**src/rtl/sw_debounce.sv**
```systemverilog
// Switch input peripheral: two-flop synchroniser, tick-sampled debounce history,
// sticky edge flags with W1C clear, and a maskable registered interrupt.
module sw_debounce #(
  parameter int TICK_DIV = 20000,
  parameter int HIST     = 3,
  parameter int ADDR_W   = 32,
  parameter int DATA_W   = 32
) (
  input  logic              clk,
  input  logic              rst_n,
  input  logic              en_i,
  input  logic              r_en_i,
  input  logic [ADDR_W-1:0] addr_i,
  input  logic              w_en_i,
  input  logic [DATA_W-1:0] w_data_i,
  input  logic [15:0]       pin_sw_i,
  output logic [DATA_W-1:0] r_data_o,
  output logic              irq_o
);

  localparam int NPIN  = 16;
  localparam int CNT_W = (TICK_DIV > 2) ? $clog2(TICK_DIV) : 1;
  localparam logic [CNT_W-1:0] CNT_MAX = CNT_W'(TICK_DIV - 1);

  logic [CNT_W-1:0]  cnt_p0;
  logic              vld_p1;
  logic [NPIN-1:0]   sync_p0, sync_p1;
  logic [HIST-1:0]   hist_p2   [NPIN];
  logic [HIST-1:0]   hist_nxt  [NPIN];
  logic [NPIN-1:0]   state_p2, state_nxt, rise, fall;
  logic [2*NPIN-1:0] edge_p3, edge_nxt, irq_en_p3, irq_en_nxt, w1c_mask;
  logic              irq_p4;
  logic              rd_act, wr_act, wr_edge, wr_ien;
  logic [1:0]        sel;
  logic              unused_bits;

  // Only a full run of equal samples moves the state; anything mixed holds it.
  function automatic logic deb_next(input logic [HIST-1:0] h, input logic cur);
    if (&h)
      return 1'b1;
    else if (~|h)
      return 1'b0;
    return cur;
  endfunction

  // stage 0: prescaler; vld_p1 marks the sample tick
  assign vld_p1 = (cnt_p0 == CNT_MAX);

  // stage 2: history shift and debounced state using the incoming sample
  always_comb begin
    for (int i = 0; i < NPIN; i++) begin
      hist_nxt[i]  = {hist_p2[i][HIST-2:0], sync_p1[i]};
      state_nxt[i] = vld_p1 ? deb_next(hist_nxt[i], state_p2[i]) : state_p2[i];
    end
    rise = state_nxt & ~state_p2;
    fall = ~state_nxt & state_p2;
  end

  // stage 3: bus decode, sticky flags (set beats same-cycle clear) and mask
  assign rd_act      = en_i & r_en_i;
  assign wr_act      = en_i & w_en_i;
  assign sel         = addr_i[3:2];
  assign wr_edge     = wr_act && (sel == 2'd1);
  assign wr_ien      = wr_act && (sel == 2'd2);
  assign w1c_mask    = wr_edge ? w_data_i[2*NPIN-1:0] : '0;
  assign edge_nxt    = (edge_p3 & ~w1c_mask) | {fall, rise};
  assign irq_en_nxt  = wr_ien ? w_data_i[2*NPIN-1:0] : irq_en_p3;
  assign unused_bits = ^{addr_i[ADDR_W-1:4], addr_i[1:0]};

  always_comb begin
    r_data_o = '0;
    if (rd_act) begin
      case (sel)
        2'd0:    r_data_o = DATA_W'({16'h0000, state_p2});
        2'd1:    r_data_o = DATA_W'(edge_p3);
        2'd2:    r_data_o = DATA_W'(irq_en_p3);
        default: r_data_o = DATA_W'({16'h0000, sync_p1});
      endcase
    end
  end

  always_ff @(posedge clk or negedge rst_n) begin
    if (!rst_n) begin
      cnt_p0    <= '0;
      sync_p0   <= '0;
      sync_p1   <= '0;
      for (int i = 0; i < NPIN; i++) hist_p2[i] <= '0;
      state_p2  <= '0;
      edge_p3   <= '0;
      irq_en_p3 <= '0;
      irq_p4    <= 1'b0;
    end else begin
      cnt_p0    <= vld_p1 ? '0 : cnt_p0 + CNT_W'(1);
      sync_p0   <= pin_sw_i;
      sync_p1   <= sync_p0;
      if (vld_p1)
        for (int i = 0; i < NPIN; i++) hist_p2[i] <= hist_nxt[i];
      state_p2  <= state_nxt;
      edge_p3   <= edge_nxt;
      irq_en_p3 <= irq_en_nxt;
      // stage 4: interrupt follows the registered flags one clock later
      irq_p4    <= |(edge_p3 & irq_en_p3);
    end
  end

  assign irq_o = irq_p4;

endmodule

```
**config.mk**
```make
export PLATFORM = asap7
export DESIGN_NAME = sw_debounce
export DESIGN_NICKNAME = d
export VERILOG_FILES = /design/src/rtl/sw_debounce.sv
export SDC_FILE = /design/constraint.sdc
export NUM_CORES = 1
export LEC_CHECK = 0
export BUFFER_PORTS_ARGS = -buffer_cell BUFx4_ASAP7_75t_R
export CORE_ASPECT_RATIO = 0.75
export CORE_MARGIN = 2
export CORE_UTILIZATION = 50
export CORNER = BC
export CTS_CLUSTER_DIAMETER = 8
export CTS_CLUSTER_SIZE = 30
export DETAILED_ROUTE_END_ITERATION = 10
export PLACE_DENSITY_LB_ADDON = 0.08
export SYNTH_ARGS = -nofsm -noshare
export SYNTH_HDL_FRONTEND = slang
export SYNTH_SLANG_ARGS = --single-unit
```
**constraint.sdc**
```tcl
# times in ps, capacitances in fF
create_clock -name clk -period 210 [get_ports clk]
set_input_delay 31.5 -clock clk [delete_from_list [all_inputs] [get_ports clk]]
set_output_delay 31.5 -clock clk [all_outputs]
set_load 0.5 [all_outputs]
```
== Word-level counts from Yosys, hierarchy flattened ==
Index checks and enable logic that the tools add are counted.

* $add $sub $neg: 1
* Equality and inequality tests: 3
* Muxes and demuxes: 100
* Bitwise operators: 10
* Reductions and logical operators: 36

{| class="wikitable"
|+ Operators with widths
! cell !! count
|-
| $mux 1 || 96
|-
| $pmux 32 s3 || 1
|-
| $and 32x32->32 || 2
|-
| $mux 32 || 2
|-
| $reduce_and 3->1 || 16
|-
| $reduce_or 3->1 || 16
|-
| $and 16x16->16 || 2
|-
| $not 16->16 || 2
|-
| $not 32->32 || 1
|-
| $or 32x32->32 || 1
|-
| $reduce_or 32->1 || 1
|-
| $add 15x1->15 const B || 1
|-
| $eq 15x15->1 const B || 1
|-
| $mux 15 || 1
|-
| $and 1x1->1 || 2
|-
| $eq 2x1->1 const B || 1
|-
| $eq 2x2->1 const B || 1
|-
| $logic_and 1x1->1 || 2
|-
| $logic_not 2->1 || 1
|}

* Bits in registers: 160
* Input port bits: 85
* Output and inout bits: 33
* Word-level logic and storage cells: 173

== Logic depth before layout (Yosys ltp) ==
* Word-level depth: 8
* Depth in mapped cells: 7
* Mapped depth without buffers: 4

== Worst setup path before layout ==
Ideal clock, no wire load.

* Path type: register to register
* Start point: register cnt_p0[0]
* End point: register edge_p3[10]
* Library setup time: 15.3 ps
* Arrival time: 194.1 ps
* Required time: 194.7 ps
* Path slack: 0.6 ps
* Stages on the path, launching flop included: 7
* Buffers on the path: 2
* Clock period less this slack: 209.4 ps
* Cells stage by stage: DFFASRHQNx1 > OR4x1 > OR5x1 > BUFx3 > OR2x6 > BUFx3 > OAI21x1

* Cells in the longest elaborated chain, start to end: 4

{| class="wikitable"
|+ RTL lines
! element !! line !! source
|-
| from (decl) || 25 || <nowiki>logic [CNT_W-1:0] cnt_p0;</nowiki>
|-
| from (signal assigned) || 93 || <nowiki>cnt_p0 <= vld_p1 ? '0 : cnt_p0 + CNT_W'(1);</nowiki>
|-
| $eq 15x15->1 || 47 || <nowiki>assign vld_p1 = (cnt_p0 == CNT_MAX);</nowiki>
|-
| $mux 1 || 53 || <nowiki>state_nxt[i] = vld_p1 ? deb_next(hist_nxt[i], state_p2[i]) : state_p2[i];</nowiki>
|-
| $and 16x16->16 || 55 || <nowiki>rise = state_nxt & ~state_p2;</nowiki>
|-
| $or 32x32->32 || 66 || <nowiki>assign edge_nxt = (edge_p3 & ~w1c_mask) | {fall, rise};</nowiki>
|-
| via edge_nxt[10] || 31 || <nowiki>logic [2*NPIN-1:0] edge_p3, edge_nxt, irq_en_p3, irq_en_nxt, w1c_mask;</nowiki>
|-
| to (signal assigned) || 99 || <nowiki>edge_p3 <= edge_nxt;</nowiki>
|-
| to (decl) || 31 ||
|}

The timed path passes the listed nets, and every way through them passes these cells.
A chain may end at the register's enable or synchronous reset.

== Worst setup path after layout ==
* Start point: register sync_p1[13]
* End point: output port r_data_o[13]

* Cells in the longest elaborated chain, start to end: 2

{| class="wikitable"
|+ RTL lines
! element !! line !! source
|-
| from (decl) || 27 || <nowiki>logic [NPIN-1:0] sync_p0, sync_p1;</nowiki>
|-
| from (signal assigned) || 95 || <nowiki>sync_p1 <= sync_p0;</nowiki>
|-
| $pmux 32 s3 || 73 || <nowiki>case (sel)</nowiki>
|-
| $mux 32 || 72 || <nowiki>if (rd_act) begin</nowiki>
|-
| to (decl) || 17 || <nowiki>output logic [DATA_W-1:0] r_data_o,</nowiki>
|}

Every way passes these cells.

==> results.sh <==
export IMPL_crit_slowest_cell="DFFASRHQNx1"
export IMPL_grt_pass1_vias=7832
export IMPL_yosysTopAreaCell="DFFASRHQNx1"
export IMPL_worstPathArrival_ps=185
export IMPL_synth_cells=745
export IMPL_ys_flop_type="DFFASRHQNx1"
export IMPL_synth_xor_area_share_pct=1.24
export IMPL_n_fill_cell=1158
export IMPL_tritoncts="done"
export IMPL_slowest_delay_ps=55
export IMPL_syn_cell_area_sq_um=117
export IMPL_dp_slack_ps=6.39
export IMPL_avgViaCountPerCell=7.24
export IMPL_slew_limit_headroom_pct=70.5
export IMPL_setup_ws_ps=-6.02
export IMPL_yosys_area_share_adder_pct=0
export IMPL_die_area_sq_um=373
export IMPL_synth_cell_types=26
export IMPL_port_buffers=87
export IMPL_grt_pass1_wl_mm=4.15
export IMPL_fmax_mhz=4630
export IMPL_violations="setup timing"
export IMPL_slew_viol_final=0
export IMPL_final_antenna_net_count=0
export IMPL_drive_above_1_share_pct=40.1
export IMPL_min_path_type="primary input to asynchronous set/reset pin"
export IMPL_worst_setup_hold_path_clk_slew_ps=14
export IMPL_required_ps=179
export IMPL_synth_area_leaders="DFFASRHQNx1 (52%), OA21x2 (7.3%), AO21x1 (7.0%), AOI21x1 (6.4%), OAI22x1 (4.0%)"
export IMPL_ir_drop_v=0.00756
export IMPL_skew_ps=4.66
export IMPL_coreArea_sq_um=227
export IMPL_worstPathCellList="NAND2x1 > OA211x2 > OA21x2 > BUFx6f"
export IMPL_hold_viol=0
export IMPL_clk_latency_ps=64
export IMPL_grt_busiest_layer="M2"
export IMPL_cts_htree_levels=4
export IMPL_ys_ff_latch=160
export IMPL_dp_cells=1076
export IMPL_startpoint="sync_p1[13]"
export IMPL_avgRoutedWirePerCell_um=2.15
export IMPL_worstSetupEndpointType="output pin"
export IMPL_drtPass1Iterations=4
export IMPL_status="complete, but fails checks"
export IMPL_drt_wl_total_mm=2.69
export IMPL_timing_hold_ws_ps=0.815
export IMPL_synth_top_area_share_pct=52.0
export IMPL_cts_root_buffer="BUFx4"
export IMPL_syn2layout_area_growth_pct=31.8
export IMPL_drtIter0Drc=239
export IMPL_synth_compound_area_share_pct=30.0
export IMPL_grt_util_m2_pct=22.0
export IMPL_maxCapViolations=0
export IMPL_fin_crit_sh_pct=103
export IMPL_worstSetupPathType="flip-flop to output pin"
export IMPL_routabilityCongestion=0.591
export IMPL_hpwlAfterDp_mm=1.92
export IMPL_synth_comb_area_leader="compound AO/OA/AOI/OAI gates"
export IMPL_fin_nets=1224
export IMPL_vias=9037
export IMPL_grt_use_m4_pct=2.37
export IMPL_yosysMostFrequentCell="DFFASRHQNx1"
export IMPL_power_density_nw_per_um2=17200
export IMPL_worst_pin_slew_ps=94.3
export IMPL_ys_seq_area_share_pct=52.0
export IMPL_clockBufferDepth=2
export IMPL_fin_util_pct=67.7
export IMPL_ys_warn_count=1
export IMPL_grt_max_degree=46
export IMPL_antenna_cells=0
export IMPL_die_h_um=17.2
export IMPL_drc_errors=0
export IMPL_clock_sinks=160
export IMPL_grtUsageTotal_pct=8.62
export IMPL_num_io_pins=118
export IMPL_setup_viol=7
export IMPL_rows=48
export IMPL_grtUsagem3_pct=16.3
export IMPL_yosys_area_share_simple_pct=11.7
export IMPL_stdcell_count=1248
export IMPL_syn_area_per_cell_sq_um=0.157
export IMPL_fp_dieW_um=21.6
export IMPL_yosys_top_cells_count="DFFASRHQNx1 (160), AO21x1 (93), OA21x2 (83), AOI21x1 (64), INVx1 (52)"
export IMPL_critPathMaxFanout=4
export IMPL_power_leakage_nw=79.1
export IMPL_async_flop_share_pct=100
export IMPL_p_total_mw=2.64
export IMPL_initial_core_util_pct=51.3
export IMPL_reg2reg_from="cnt_p0[4]"
export IMPL_rsz0062_at_grt="yes"
export IMPL_grt_overflow=0
export IMPL_startpoint_type="flip-flop"
export IMPL_post_route_min_period_ps=216
export IMPL_numCtsBuffers=17
==> layout by cell type (no fill, tap or decap), types with 34 or more instances in the layout <==
master	n
BUFx4	72
OA21x2	83
INVx1	50
BUFx3	60
BUFx2	102
AOI21x1	64
DFFASRHQNx1	160
TIEHIx1	160
AO21x1	93
NAND2x1	37
AND2x2	34
==> sequential cells by signal (all words and copies together), names as in the netlist <==
signal,flops
irq_en_p3,32
cnt_p0,15
state_p2,16
sync_p0,16
edge_p3,32
irq_o,1
sync_p1,16
hist_nxt,32
==> cell type report <==
class                           instances  area [sq um]  area share [%]
Sequential cell                       160          60.7            39.4
Multi-Input combinational cell        486          50.2            32.6
Timing Repair Buffer                  262          24.1            15.7
Tie cell                              160          7.00            4.55
Clock buffer                           18          3.60            2.34
Clock inverter                         14          3.25            2.11
Tap cell                               96          2.80            1.82
Inverter                               52          2.30            1.50
==> cells by family after synthesis <==
group                  after synthesis
XOR/XNOR                             9
other                                1
flip-flops                         160
AO/OA/AOI/OAI                      326
AND/OR/NAND/NOR                    151
buffers and inverters               98
==> worst max-delay path: cells and delay by family (launching register included) <==
kind	cells	cell delay, ps
compound gates	2	45
buf+inv	1	12
flops	1	55
simple gates	1	9
==> stage by stage <==
| stage | cell area (sq um) | TNS, ps |
|---|---|---|
| 2_1_floorplan | 124 | 0 |
| 3_3_place_gp | 136 | 0 |
| 3_5_place_dp | 136 | 0 |
| 4_1_cts | 153 | -56.9 |
| 5_1_grt | 154 | -92.3 |
| 6_report | 154 | -25.7 |
==> per-layer routing <==
metal / routed length (um) / vias up
M3: 1270 / 629
M2: 1060 / 5106
M7: 0 / -
M4: 308 / 61
M5: 52 / 0
M6: 0 / 0
M1: - / 3241
==> final timing paths <==
kind | end | slack [ps] | depth (start not counted)
min in group clk | edge_p3[22] | 1 | 4
max | r_data_o[13] | -6 | 4
min reg2reg | sync_p1[12] | 29 | 1
min | irq_en_p3[16] | 0.8 | 3
max in group asynchronous | cnt_p0[2] | 176 | 3
max reg2reg | state_p2[3] | 9 | 5
==> repair_timing <==
action                                 4_1_cts  5_1_grt
setup endpoints to repair                   16       32
hold buffers                               100        2
endpoints found under the hold margin       97        2
pin swaps                                   46       31
cloned                                       0        0
gates resized for setup                     27        8
setup buffers                               28       10
==> report_power, final <==
| part | internal [mW] | switching, mW | leakage, nW |
|---|---|---|---|
| combinational | 0.275 | 0.226 | 56.8 |
| sequential | 0.938 | 0.119 | 17.5 |
| clock | 0.544 | 0.539 | 4.79 |
| total | 1.76 | 0.884 | 79.1 |
No activity file was read; power rests on OpenSTA's default activity.
